### config.mk
export PLATFORM = asap7
export DESIGN_NAME = writeback_stage_reg_flat
export DESIGN_NICKNAME = d
export VERILOG_FILES = /design/src/rtl/writeback_stage_reg_if.sv /design/src/rtl/writeback_stage_reg.sv /design/src/flat_wrapper.sv
export SDC_FILE = /design/constraint.sdc
export NUM_CORES = 1
export LEC_CHECK = 0
export ABC_AREA = 1
export BUFFER_PORTS_ARGS = -buffer_cell BUFx2_ASAP7_75t_R
export CAP_MARGIN = 15
export CORE_ASPECT_RATIO = 0.8
export CORE_MARGIN = 1
export CORE_UTILIZATION = 55
export CORNER = BC
export DETAILED_ROUTE_END_ITERATION = 10
export PLACE_DENSITY = 0.83
export SYNTH_ARGS = -nofsm -noshare
export SYNTH_HDL_FRONTEND = slang
export SYNTH_SLANG_ARGS = --single-unit
### constraint.sdc
# times in ps, capacitances in fF
create_clock -name i_clk -period 300 [get_ports i_clk]
set_input_delay 60 -clock i_clk [delete_from_list [all_inputs] [get_ports i_clk]]
set_output_delay 60 -clock i_clk [all_outputs]
set_load 10 [all_outputs]
### src/rtl/writeback_stage_reg_if.sv
// Bundle of the writeback stage's pipeline-side inputs and register-file/forwarding outputs.
interface writeback_stage_reg_if #(
  parameter int XLEN    = 32,
  parameter int NUM_SRC = 4,
  parameter int SEL_W   = $clog2(NUM_SRC),
  parameter int CNT_W   = 32
);
  logic                    i_stall;
  logic                    i_flush;
  logic                    i_valid;
  logic [31:0]             i_inst;
  logic [NUM_SRC*XLEN-1:0] i_src_data;
  logic [SEL_W-1:0]        i_wb_sel;
  logic                    i_rd_wren;

  logic [XLEN-1:0]         o_wb_data;
  logic [4:0]              o_rd_addr;
  logic                    o_rd_wren;
  logic                    o_fwd_valid;
  logic                    o_valid;
  logic                    o_ctrl;
  logic [CNT_W-1:0]        o_instret_cnt;
  logic [CNT_W-1:0]        o_ctrl_cnt;

  modport master (
    output i_stall, i_flush, i_valid, i_inst, i_src_data, i_wb_sel, i_rd_wren,
    input  o_wb_data, o_rd_addr, o_rd_wren, o_fwd_valid, o_valid, o_ctrl,
           o_instret_cnt, o_ctrl_cnt
  );

  modport slave (
    input  i_stall, i_flush, i_valid, i_inst, i_src_data, i_wb_sel, i_rd_wren,
    output o_wb_data, o_rd_addr, o_rd_wren, o_fwd_valid, o_valid, o_ctrl,
           o_instret_cnt, o_ctrl_cnt
  );
endinterface

### src/rtl/writeback_stage_reg.sv
// MEM/WB pipeline register with sub-word load extraction, writeback source select
// and retired / control-transfer instruction counters.
module writeback_stage_reg #(
  parameter int XLEN    = 32,
  parameter int NUM_SRC = 4,
  parameter int SEL_W   = $clog2(NUM_SRC),
  parameter int CNT_W   = 32
) (
  input logic                 i_clk,
  input logic                 i_reset,
  writeback_stage_reg_if.slave bus
);
  localparam logic [6:0] OP_LOAD = 7'h03;
  localparam logic [6:0] OP_BR   = 7'h63;
  localparam logic [6:0] OP_JAL  = 7'h6F;
  localparam logic [6:0] OP_JALR = 7'h67;
  localparam logic [SEL_W:0] SRC_LIMIT = (SEL_W + 1)'(NUM_SRC);

  logic                    valid_q;
  logic [31:0]             inst_q;
  logic [NUM_SRC*XLEN-1:0] src_q;
  logic [SEL_W-1:0]        sel_q;
  logic                    rd_wren_q;
  logic [1:0]              ld_off_q;
  logic [CNT_W-1:0]        instret_q;
  logic [CNT_W-1:0]        ctrl_cnt_q;

  logic [6:0]      opcode;
  logic [4:0]      rd;
  logic            sel_ok;
  logic            is_ctrl;
  logic            retire;
  logic [XLEN-1:0] word0;
  logic [7:0]      ld_byte;
  logic [15:0]     ld_half;
  logic [XLEN-1:0] ld_data;
  logic [XLEN-1:0] src_sel;
  logic            unused_inst_bits;

  // Flush clears every field so a bubble can never look like a write to x0 or a load.
  always_ff @(posedge i_clk) begin
    if (!i_reset || bus.i_flush) begin
      valid_q   <= 1'b0;
      inst_q    <= '0;
      src_q     <= '0;
      sel_q     <= '0;
      rd_wren_q <= 1'b0;
      ld_off_q  <= '0;
    end else if (!bus.i_stall) begin
      valid_q   <= bus.i_valid;
      inst_q    <= bus.i_inst;
      src_q     <= bus.i_src_data;
      sel_q     <= bus.i_wb_sel;
      rd_wren_q <= bus.i_rd_wren;
      ld_off_q  <= bus.i_src_data[XLEN +: 2];
    end
  end

  assign retire = valid_q & ~bus.i_stall & ~bus.i_flush;

  always_ff @(posedge i_clk) begin
    if (!i_reset) begin
      instret_q  <= '0;
      ctrl_cnt_q <= '0;
    end else if (retire) begin
      instret_q <= instret_q + CNT_W'(1);
      if (is_ctrl) ctrl_cnt_q <= ctrl_cnt_q + CNT_W'(1);
    end
  end

  assign opcode           = inst_q[6:0];
  assign rd               = inst_q[11:7];
  assign unused_inst_bits = ^inst_q[31:15];
  assign sel_ok           = ({1'b0, sel_q} < SRC_LIMIT);
  assign is_ctrl          = valid_q & ((opcode == OP_BR) | (opcode == OP_JAL) | (opcode == OP_JALR));

  assign word0   = src_q[XLEN-1:0];
  assign ld_byte = word0[{ld_off_q, 3'b000} +: 8];
  assign ld_half = word0[{ld_off_q[1], 4'b0000} +: 16];

  always_comb begin
    ld_data = word0;
    case (inst_q[14:12])
      3'b000:  ld_data = {{(XLEN-8){ld_byte[7]}}, ld_byte};
      3'b001:  ld_data = {{(XLEN-16){ld_half[15]}}, ld_half};
      3'b100:  ld_data = {{(XLEN-8){1'b0}}, ld_byte};
      3'b101:  ld_data = {{(XLEN-16){1'b0}}, ld_half};
      default: ld_data = word0;
    endcase
  end

  // Out-of-range selects match no source and fall through to zero.
  always_comb begin
    src_sel = '0;
    for (int k = 0; k < NUM_SRC; k++) begin
      if (sel_q == SEL_W'(k)) src_sel = src_q[k*XLEN +: XLEN];
    end
  end

  assign bus.o_wb_data     = !sel_ok ? '0 :
                             ((opcode == OP_LOAD) && (sel_q == '0)) ? ld_data : src_sel;
  assign bus.o_rd_addr     = rd;
  assign bus.o_rd_wren     = valid_q & rd_wren_q & (rd != 5'd0) & sel_ok;
  assign bus.o_fwd_valid   = bus.o_rd_wren;
  assign bus.o_valid       = valid_q;
  assign bus.o_ctrl        = is_ctrl;
  assign bus.o_instret_cnt = instret_q;
  assign bus.o_ctrl_cnt    = ctrl_cnt_q;
endmodule

### src/flat_wrapper.sv
// flat-port wrapper written by rule: the top's interface ports become plain ports
module writeback_stage_reg_flat 
#(
  parameter int XLEN    = 32,
  parameter int NUM_SRC = 4,
  parameter int SEL_W   = $clog2(NUM_SRC),
  parameter int CNT_W   = 32
)
  (i_clk, i_reset, bus_i_stall, bus_i_flush, bus_i_valid, bus_i_inst, bus_i_src_data, bus_i_wb_sel, bus_i_rd_wren, bus_o_wb_data, bus_o_rd_addr, bus_o_rd_wren, bus_o_fwd_valid, bus_o_valid, bus_o_ctrl, bus_o_instret_cnt, bus_o_ctrl_cnt);
  writeback_stage_reg_if #(.XLEN(XLEN), .NUM_SRC(NUM_SRC), .SEL_W(SEL_W), .CNT_W(CNT_W)) bus_i ();
  input logic i_clk;
  input logic i_reset;
  input wire logic [$bits(bus_i.i_stall)-1:0] bus_i_stall;
  input wire logic [$bits(bus_i.i_flush)-1:0] bus_i_flush;
  input wire logic [$bits(bus_i.i_valid)-1:0] bus_i_valid;
  input wire logic [$bits(bus_i.i_inst)-1:0] bus_i_inst;
  input wire logic [$bits(bus_i.i_src_data)-1:0] bus_i_src_data;
  input wire logic [$bits(bus_i.i_wb_sel)-1:0] bus_i_wb_sel;
  input wire logic [$bits(bus_i.i_rd_wren)-1:0] bus_i_rd_wren;
  output wire logic [$bits(bus_i.o_wb_data)-1:0] bus_o_wb_data;
  output wire logic [$bits(bus_i.o_rd_addr)-1:0] bus_o_rd_addr;
  output wire logic [$bits(bus_i.o_rd_wren)-1:0] bus_o_rd_wren;
  output wire logic [$bits(bus_i.o_fwd_valid)-1:0] bus_o_fwd_valid;
  output wire logic [$bits(bus_i.o_valid)-1:0] bus_o_valid;
  output wire logic [$bits(bus_i.o_ctrl)-1:0] bus_o_ctrl;
  output wire logic [$bits(bus_i.o_instret_cnt)-1:0] bus_o_instret_cnt;
  output wire logic [$bits(bus_i.o_ctrl_cnt)-1:0] bus_o_ctrl_cnt;
  assign bus_i.i_stall = bus_i_stall;
  assign bus_i.i_flush = bus_i_flush;
  assign bus_i.i_valid = bus_i_valid;
  assign bus_i.i_inst = bus_i_inst;
  assign bus_i.i_src_data = bus_i_src_data;
  assign bus_i.i_wb_sel = bus_i_wb_sel;
  assign bus_i.i_rd_wren = bus_i_rd_wren;
  assign bus_o_wb_data = bus_i.o_wb_data;
  assign bus_o_rd_addr = bus_i.o_rd_addr;
  assign bus_o_rd_wren = bus_i.o_rd_wren;
  assign bus_o_fwd_valid = bus_i.o_fwd_valid;
  assign bus_o_valid = bus_i.o_valid;
  assign bus_o_ctrl = bus_i.o_ctrl;
  assign bus_o_instret_cnt = bus_i.o_instret_cnt;
  assign bus_o_ctrl_cnt = bus_i.o_ctrl_cnt;
  writeback_stage_reg #(.XLEN(XLEN), .NUM_SRC(NUM_SRC), .SEL_W(SEL_W), .CNT_W(CNT_W)) u_core (.i_clk(i_clk), .i_reset(i_reset), .bus(bus_i));
endmodule
==> results of run 1 <==
==> critical path, stage by stage, from the launching register on <==
cell,delay (ps)
DFFHQNx2_ASAP7_75t_R,52
NAND2x2_ASAP7_75t_R,15
NOR2x1_ASAP7_75t_R,10
AND3x4_ASAP7_75t_R,24
INVx5_ASAP7_75t_R,11
BUFx6f_ASAP7_75t_R,15
AND4x1_ASAP7_75t_R,27
AOI21x1_ASAP7_75t_R,11
BUFx6f_ASAP7_75t_R,18
==> stage by stage <==
stage	setup slack, ps	util, %	hold WS, ps
floorplan	38.7	-	35.2
global placement	29.3	61.5	36.0
detailed placement	28.1	61.5	36.9
CTS	-20.1	65.1	2.90
global route	-31.5	65.5	0.510
finish	-23.3	65.5	5.54
==> logic make-up after synthesis <==
logic type      synth area share, %
compound gates                 31.1
buf+inv                        9.45
flops                          35.5
simple gates                   23.9
==> synthesized netlist by cell type (21+ instances only) <==
cell	count
AND3x1_ASAP7_75t_R	59
AND4x1_ASAP7_75t_R	21
AO21x1_ASAP7_75t_R	59
AOI21x1_ASAP7_75t_R	60
BUFx2_ASAP7_75t_R	96
DFFHQNx1_ASAP7_75t_R	211
INVx1_ASAP7_75t_R	185
NAND2x1_ASAP7_75t_R	150
NOR2x1_ASAP7_75t_R	121
OA211x2_ASAP7_75t_R	53
OA21x2_ASAP7_75t_R	233
OAI21x1_ASAP7_75t_R	42
OR3x1_ASAP7_75t_R	46
==> per-layer routing <==
metal	GRT usage, %	wire (um)
M2	34.4	1740
M5	3.29	185
M7	0	0
M3	23.3	1890
M6	0	0
M4	2.54	545
==> state kept, by name (all words and copies together) (netlist names) <==
| register | cells |
|---|---|
| u_core.rd_wren_q | 1 |
| u_core.bus.o_instret_cnt | 32 |
| u_core.src_q | 127 |
| u_core.ld_off_q | 1 |
| u_core.sel_q | 2 |
| u_core.bus.o_ctrl_cnt | 32 |
| u_core.inst_q | 15 |
| u_core.bus.o_valid | 1 |
==> area by class of cell <==
type / count / area (um2) / area share, %
inverter: 191 / 8.66 / 4.27
clock buffer: 37 / 5.93 / 2.93
clock inverter: 3 / 0.219 / 0.108
multi-input combinational: 931 / 95.7 / 47.2
sequential: 211 / 61.6 / 30.4
tap: 116 / 3.38 / 1.67
timing repair buffer: 306 / 27.3 / 13.5
==> power by group through the flow <==
stage | logic [mW] | clock network, mW | registers (mW)
floorplan | 0.270 | 0 | 1.15
global placement | 0.347 | 0 | 1.15
detailed placement | 0.349 | 0 | 1.15
CTS | 0.378 | 0.901 | 1.12
global route | 0.400 | 0.937 | 1.12
finish | 0.389 | 0.900 | 1.12
==> worst paths after layout <==
| check | startpoint | end | slack, ps |
|---|---|---|---|
| max | u_core.sel_q[0] | bus_o_wb_data[31] | -23 |
| min reg2reg | u_core.bus.o_instret_cnt[30] | u_core.bus.o_instret_cnt[30] | 37 |
| min | bus_i_src_data[84] | u_core.src_q[84] | 6 |
| max reg2reg | u_core.bus.o_valid | u_core.bus.o_ctrl_cnt[4] | 73 |
==> repair_timing <==
action / 4_1_cts / 5_1_grt
hold buffers: 0 / 0
gates resized for setup: 139 / 27
pin swaps: 10 / 16
gates cloned: 9 / 4
setup buffers: 10 / 1
setup endpoints to repair: 32 / 32
==> impl_summary.txt, run 1 <==
----------------------------------------------------
[Run status]
  Result of the run ... complete, but fails checks
  Failing checks ... slew limit, setup timing

[Power and ir drop]
  Power density over the cells ... 11900 nW/um2
  Total power after layout ... 2.41 mW
  IR drop worst, VDD ... 4220 uV
  NetSw ... 0.620 mW
  Clock power frac ... 37.4%
  Comb pwr share ... 16.2%
  Switching Share ... 25.8%
  Internal portion of total power ... 1.79 mW
  Reg power frac ... 46.4%
  Leak ... 133 nW

[Critical path]
  Worst Path Max Fanout ... 7
  Required time of the critical path ... 240 ps
  Arr. time, crit path ... 263 ps
  Kind of end point of the critical path ... output pin
  Kind of critical path ... register to output pin
  Worst-case reg-to-reg path depth ... 7
  Element type at the critical path start ... register

[Floorplanning]
  Die X ... 21.8 um
  Total die area ... 390 um2
  Num ports ... 273
  Floorplan row count ... 58
  Effective utilization at floorplan ... 55.9%
  Die extent in y ... 17.9 um
  Floorplan Core Area ... 310 um2

[CTS]
  CTS tree ... done
  Clock slew at reported path FFs ... 13 ps
  Insertion delay to the later sink of the worst-skew pair ... 73 ps
  Clock root buffer master ... BUFx4_ASAP7_75t_R
  Clk buf depth ... 3
  Total CTS buffers ... 25
  Clock Sinks ... 211
  CTS H-Tree Depth ... 1

[Global routing]
  First-pass GRT wire length ... 6590 um
  Via count of the first global-routing pass ... 12400
  Total overflow reported by the global router ... 0
  Global-route total usage across every layer ... 12.9%
  Maximum number of pins on one net before global-route repair ... 127

[Route]
  Remaining DRCs ... 0
  Detailed-router iteration count before antenna repair ... 3
  Final routed wirelength across all metal layers ... 4360 um
  Average wire length per cell after detail routing ... 2.43 um
  Initial detailed-routing violation count ... 259
  Vias per cell ... 7.73
  Remaining antenna violation count after routing ... 0
  Number of vias in the routed layout ... 13900

[Run]
  Maxcap violations ... 0

[Final layout]
  Most frequent cells in the layout ... OA21x2_ASAP7_75t_R, BUFx2_ASAP7_75t_R, DFFHQNx1_ASAP7_75t_R
  Fin nets ... 1834
  Area growth from synthesis to layout ... 17.1%
  Most common cell after layout, fill and taps aside ... OA21x2_ASAP7_75t_R
  ANT cells ... 0
  Share of layout cells above drive strength 1 ... 40.7%
  Final cell count without fillers ... 1795
  Post-route cell area ... 203 um2
  Number of filler cells placed in the layout ... 1635

[STA]
  Fin. Hold Viols ... 0
  Number of max-slew violations in the final report ... 5
  Setup slack after layout ... -23.3 ps
  Worst Skew ... 6.03 ps
  Min cycle time layout ... 323 ps
  Setup tns final ... -491 ps
  Max-slew headroom at the worst pin ... -0.191%
  Setup repair after global routing missed its margin ... yes
  Final clock period utilization by the worst path ... 108%
  Transition time at the pin with the least slew margin ... 321 ps
  Count of endpoints failing setup in the final report ... 32
  Maximum achievable frequency ... 3.09 GHz

[Synth]
  Post-synth top area cell ... DFFHQNx1_ASAP7_75t_R
  Share of the synthesized area in the top cell type ... 35.5%
  Post-synthesis cell count ... 1437
  Most common flop cell mapped by yosys ... DFFHQNx1_ASAP7_75t_R
  Flop and latch count out of synthesis ... 211
  Netlist cell types ... 33
  Count of warnings emitted by yosys ... 1
  Seq/Total Area, Yosys ... 35.5%
  FFs w/ async S/R, synth ... 0%
  Syn Area/Cell ... 0.121 um2
  Synthesized netlist net count ... 1605
  Cell area after synthesis ... 173 um2
  Cells taking the most area after synthesis ... DFFHQNx1_ASAP7_75t_R, OA21x2_ASAP7_75t_R, NAND2x1_ASAP7_75t_R

[Min path]
  Worst hold path type ... input port to register
  Hold-critical path depth ... 2

[Placement]
  Port Buf Inserts ... 255
  Last weighted congestion value of the routability-driven placer ... 0.598
  Instance area after placement ... 190 um2
  Placed Cells ... 1732
  Detailed placer's ending HPWL ... 3140 um

----------------------------------------------------
Power figures use the tool's default switching activity.
==> inputs of run 2 (changes only) <==
CELL_PAD_IN_SITES_DETAIL_PLACEMENT = 0   (was not set)
CELL_PAD_IN_SITES_GLOBAL_PLACEMENT = 2   (was not set)
CORE_UTILIZATION = 35   (was 55)
PLACE_DENSITY = 0.84   (was 0.83)
==> run 2 against run 1 <==
Compared with the run above: the flow finishes with violations (setup timing); die area is 51% higher; critical path depth stayed put; cell count hardly changed; design area is 0.78% lower; largest power group unchanged.
==> impl_summary.txt, run 2 (synthesis gave the netlist of run 1 again) <==
----------------------------------------------------
[Run status]
  Result of the run ... complete, but fails checks
  Failing checks ... setup timing

[Global routing]
  Via count of the first global-routing pass ... 12300
  Maximum number of pins on one net before global-route repair ... 103
  Global-route total usage across every layer ... 9.53%
  First-pass GRT wire length ... 7090 um
  Total overflow reported by the global router ... 0

[Route]
  M4 Routed Length ... 407 um
  Detailed-router iteration count before antenna repair ... 4
  Average wire length per cell after detail routing ... 2.66 um
  Routed length on M3 ... 1970 um
  Remaining DRCs ... 0
  Final routed wirelength across all metal layers ... 4780 um
  Number of vias in the routed layout ... 13500
  Initial detailed-routing violation count ... 277
  Remaining antenna violation count after routing ... 0
  M2 layer wirelength in the final routing ... 2130 um
  Vias per cell ... 7.54

[CTS]
  Hold buffer count at CTS ... 0
  Clock Sinks ... 211
  Clk buf depth ... 3
  CTS tree ... done
  Insertion delay to the later sink of the worst-skew pair ... 63 ps
  Total CTS buffers ... 13
  CTS H-Tree Depth ... 1
  Clock slew at reported path FFs ... 17 ps
  Clock root buffer master ... BUFx8_ASAP7_75t_R

[Final layout]
  Fin nets ... 1813
  Most flops, register ... u_core.src_q
  Area growth from synthesis to layout ... 16.2%
  Most common cell after layout, fill and taps aside ... OA21x2_ASAP7_75t_R
  Share of the core filled with cells ... 41.1%
  ANT cells ... 0
  Share of layout cells above drive strength 1 ... 39.5%
  Post-route cell area ... 201 um2
  Final cell count without fillers ... 1796
  Number of flip-flops under the largest register name ... 127
  Most frequent cells in the layout ... OA21x2_ASAP7_75t_R, BUFx2_ASAP7_75t_R, DFFHQNx1_ASAP7_75t_R

[STA]
  Max-slew headroom at the worst pin ... 31.1%
  Number of max-slew violations in the final report ... 0
  Hold WS ... 15.9 ps
  Min cycle time layout ... 318 ps
  Final clock period utilization by the worst path ... 106%
  Maximum achievable frequency ... 3.15 GHz
  Setup repair after global routing missed its margin ... yes
  Count of endpoints failing setup in the final report ... 32
  Transition time at the pin with the least slew margin ... 220 ps
  Setup slack after layout ... -17.7 ps
  Fin. Hold Viols ... 0
  Worst Skew ... 5.83 ps

[Placement]
  Pre-CTS setup slack ... 33.1 ps
  Port Buf Inserts ... 255
  Last weighted congestion value of the routability-driven placer ... 0.610
  Instance area after placement ... 191 um2
  Placed Cells ... 1764
  Detailed placer's ending HPWL ... 3590 um

[Critical path]
  Max stage delay on crit path ... 47 ps
  Number of cells on the critical path ... 8
  Arr. time, crit path ... 258 ps
  Crit path buffers/inverters ... 3
  Worst-case reg-to-reg path depth ... 8
  Required time of the critical path ... 240 ps
  Critical path cell sequence ... BUFx3 -> NAND2x2 -> NOR2x1 -> AND3x4 -> BUFx10 -> OR4x1 -> OA21x2 -> BUFx6f
  Critical-path cell with the highest stage delay ... DFFHQNx2_ASAP7_75t_R
  Element type at the critical path start ... register
  Crit-path leading delay family ... simple AND/OR/NAND/NOR gates
  Kind of critical path ... register to output pin
  Worst Path Max Fanout ... 19
  Kind of end point of the critical path ... output pin

[Run]
  Maxcap violations ... 0

[Power and ir drop]
  Leak ... 131 nW
  IR drop worst, VDD ... 4340 uV
  Power density over the cells ... 11600 nW/um2

[Floorplanning]
  Total die area ... 588 um2
  Die X ... 26.9 um
  Num ports ... 273
  Floorplan Core Area ... 490 um2
  Effective utilization at floorplan ... 35.4%
  Floorplan row count ... 73
  Die extent in y ... 21.9 um

[Min path]
  Worst hold path type ... input port to register
  Hold-critical path depth ... 2

----------------------------------------------------
run 2: changes by cell type in the layout (fill, tap and decap cells not counted), moves of 3 or more:
cell | before | now
BUFx8_ASAP7_75t_R | 22 | 3
BUFx16f_ASAP7_75t_R | 0 | 10
BUFx6f_ASAP7_75t_R | 53 | 44
BUFx4f_ASAP7_75t_R | 10 | 3
INVx3_ASAP7_75t_R | 5 | 1
BUFx2_ASAP7_75t_R | 228 | 225
run 2: what timing repair did:
action	CTS	global route
setup endpoints to repair	32	32
setup buffers	3	3
pin swaps	5	8
resized for setup	131	16
cloned	5	2
run 2: worst paths after layout:
check / startpoint / end / slack [ps]
max: u_core.sel_q[1] / bus_o_wb_data[7] / -18
min: bus_i_src_data[102] / u_core.src_q[102] / 16
max reg2reg: u_core.bus.o_valid / u_core.bus.o_instret_cnt[17] / 69
min reg2reg: u_core.bus.o_instret_cnt[17] / u_core.bus.o_instret_cnt[17] / 37
run 2: area by class of cell:
type                       instances  area, um2
fill                            2492        288
timing repair buffer             297       26.2
inverter                         191       8.56
clock buffer                      18       4.62
clock inverter                     2      0.437
multi-input combinational        931       95.6
tap                              146       4.26
sequential                       211       61.6
run 2: power breakdown:
| part | leakage, nW | internal, mW | switching (mW) |
|---|---|---|---|
| clock | 4.77 | 0.436 | 0.400 |
| combinational | 91.8 | 0.175 | 0.206 |
| sequential | 34.7 | 1.10 | 0.0193 |
| total | 131 | 1.71 | 0.625 |
run 2: per-stage QoR:
| stage | TNS [ps] | power (mW) |
|---|---|---|
| after floorplan | 0 | 1.42 |
| after detailed placement | 0 | 1.50 |
| after global placement | 0 | 1.50 |
| final | -350 | 2.33 |
| after CTS | -197 | 2.34 |
| after global routing | -638 | 2.39 |
run 2: layer usage:
layer  vias up  track usage (%)  share of wire (%)
M1        5202                -                  -
M2        7341             24.8                 45
M3         778             16.4                 41
M4         214             2.70                8.5
M5           2             3.06                5.4
M6           0                0                  0
M7           -                0                  0
==> inputs of run 3 (changes only) <==
CORE_UTILIZATION = 34   (was 35)
PLACE_DENSITY = 0.82   (was 0.84)
==> run 3 against run 2 <==
Compared with the run above: the run still ends with setup timing unresolved; die area increased by 2.7%; design area increased by 0.66%; register-to-register slack improved by 6 ps.
==> impl_summary.txt, run 3 (synthesis gave the netlist of run 1 again) <==
----------------------------------------------------
[Final layout]
  Area growth from synthesis to layout ... 16.9%
  Final cell count without fillers ... 1841
  Area taken by multi-input logic gates ... 95.6 um2
  Number of filler cells placed in the layout ... 2553
  Fin nets ... 1815
  Most common cell after layout, fill and taps aside ... OA21x2_ASAP7_75t_R
  Most flops, register ... u_core.src_q
  Number of flip-flops under the largest register name ... 127
  Most frequent cells in the layout ... OA21x2_ASAP7_75t_R, BUFx2_ASAP7_75t_R, DFFHQNx1_ASAP7_75t_R
  Footprint of the flip-flops and latches ... 61.5 um2
  ANT cells ... 0
  Share of layout cells above drive strength 1 ... 39.5%

[CTS]
  Insertion delay to the later sink of the worst-skew pair ... 66 ps
  Clock Sinks ... 211
  Hold buffer count at CTS ... 0
  Clock slew at reported path FFs ... 16 ps
  CTS tree ... done
  Total CTS buffers ... 14
  Clock root buffer master ... BUFx8_ASAP7_75t_R
  CTS H-Tree Depth ... 1
  Clk buf depth ... 3

[STA]
  Transition time at the pin with the least slew margin ... 210 ps
  Count of endpoints failing setup in the final report ... 32
  Number of max-slew violations in the final report ... 0
  Min cycle time layout ... 313 ps
  Maximum achievable frequency ... 3.20 GHz
  Setup repair after global routing missed its margin ... yes
  Max-slew headroom at the worst pin ... 34.3%
  Setup slack after layout ... -12.9 ps
  Final clock period utilization by the worst path ... 104%
  Fin. Hold Viols ... 0
  Worst Skew ... 7.14 ps

[Critical path]
  Required time of the critical path ... 240 ps
  Kind of end point of the critical path ... output pin
  Arr. time, crit path ... 253 ps
  Launch instance of the worst register-to-register path ... u_core.bus.o_valid
  Element type at the critical path start ... register
  Worst reg2reg setup slack ... 75 ps
  Timing startpoint of the critical path ... u_core.sel_q[1]
  Kind of critical path ... register to output pin
  Worst reg2reg endpoint ... u_core.bus.o_instret_cnt[17]
  Worst-case reg-to-reg path depth ... 8
  Worst Path Max Fanout ... 45

[Run]
  Maxcap violations ... 0

[Global routing]
  Maximum number of pins on one net before global-route repair ... 101
  First-pass GRT wire length ... 7080 um
  Total overflow reported by the global router ... 0
  Global-route total usage across every layer ... 9.42%
  Via count of the first global-routing pass ... 12400

[Route]
  Vias per cell ... 7.26
  Detailed-router iteration count before antenna repair ... 4
  M4 Routed Length ... 344 um
  Number of vias in the routed layout ... 13400
  Average wire length per cell after detail routing ... 2.61 um
  Routed length on M3 ... 2000 um
  Remaining DRCs ... 0
  Remaining antenna violation count after routing ... 0
  Initial detailed-routing violation count ... 254
  M2 layer wirelength in the final routing ... 2180 um
  Final routed wirelength across all metal layers ... 4800 um

[Run status]
  Result of the run ... complete, but fails checks
  Failing checks ... setup timing

[Power and ir drop]
  Power density over the cells ... 11700 nW/um2
  IR drop worst, VDD ... 4490 uV
  Leak ... 131 nW

[Floorplanning]
  Floorplan Core Area ... 503 um2
  Num ports ... 273
  Die extent in y ... 22.2 um
  Total die area ... 604 um2
  Floorplan row count ... 74
  Effective utilization at floorplan ... 34.4%
  Die X ... 27.2 um

[Min path]
  Min-Delay Startpoint ... bus_i_inst[1]
  Hold-critical path depth ... 2
  Worst hold path type ... input port to register
  Worst hold endpoint ... u_core.inst_q[1]

[Placement]
  Port Buf Inserts ... 255
  Last weighted congestion value of the routability-driven placer ... 0.576
  Placed Cells ... 1806
  Detailed placer's ending HPWL ... 3600 um
  Pre-CTS setup slack ... 22.8 ps

----------------------------------------------------
## run 3: cell types whose count changed in the layout (fill, tap and decap cells not counted), sizes merged
cell,before,now
BUF,315,320
CKINVDC,1,0
INV,192,193
## run 3: through the flow
step | TNS, ps | total power, mW | util [%] | hold slack (ps) | cell area (um2)
6_report | -211 | 2.37 | 40.3 | 12.6 | 203
5_1_grt | -522 | 2.44 | 40.3 | 8.47 | 203
4_1_cts | -243 | 2.39 | 40.2 | 11.1 | 202
3_5_place_dp | 0 | 1.50 | 38.3 | 36.4 | 193
3_3_place_gp | 0 | 1.50 | 38.3 | 36.2 | 193
2_1_floorplan | 0 | 1.42 | - | 35.2 | 173
## run 3: routing by layer
metal / vias up / global-route usage (%) / share of wire [%]
M1: 5209 / - / -
M2: 7241 / 24.3 / 45
M3: 684 / 16.7 / 42
M4: 227 / 2.22 / 7.2
M5: 0 / 3.10 / 5.9
M6: 0 / 0 / 0
M7: - / 0 / 0
## run 3: where the power goes
| group | internal [mW] | switching (mW) |
|---|---|---|
| clock network | 0.470 | 0.408 |
| logic | 0.174 | 0.206 |
| registers | 1.10 | 0.0191 |
| total | 1.74 | 0.633 |
## run 3: layout make-up
type                    count  share of cell area (%)
clock inverters             2                   0.108
clock buffers              22                    2.53
multi-input cells         931                    47.2
repair buffers            298                    12.9
well taps                 186                    2.68
inverters                 191                    4.23
flip-flops and latches    211                    30.4
## run 3: worst max-delay path by stage
stage | endpoint | slack (ps) | depth (start not counted)
after global placement | bus_o_wb_data[7] | 25 | 7
after detailed placement | bus_o_wb_data[7] | 23 | 7
after CTS | bus_o_wb_data[30] | -12 | 8
final | bus_o_wb_data[29] | -13 | 6
after floorplan | bus_o_wb_data[21] | 39 | 8
after global routing | bus_o_wb_data[7] | -20 | 7
## run 3: worst max-delay path: stages, from the launching register on
cell                  delay (ps)
DFFHQNx1_ASAP7_75t_R          40
BUFx3_ASAP7_75t_R             18
BUFx6f_ASAP7_75t_R            18
OR3x1_ASAP7_75t_R             33
AND4x1_ASAP7_75t_R            17
AOI21x1_ASAP7_75t_R           14
BUFx6f_ASAP7_75t_R            19
## run 3: what timing repair did
action	4_1_cts	5_1_grt
pin swaps	7	17
cloned	5	0
gates resized for setup	124	14
endpoints found under the setup margin	32	32
endpoints found under the hold margin	0	0
setup buffers	4	2
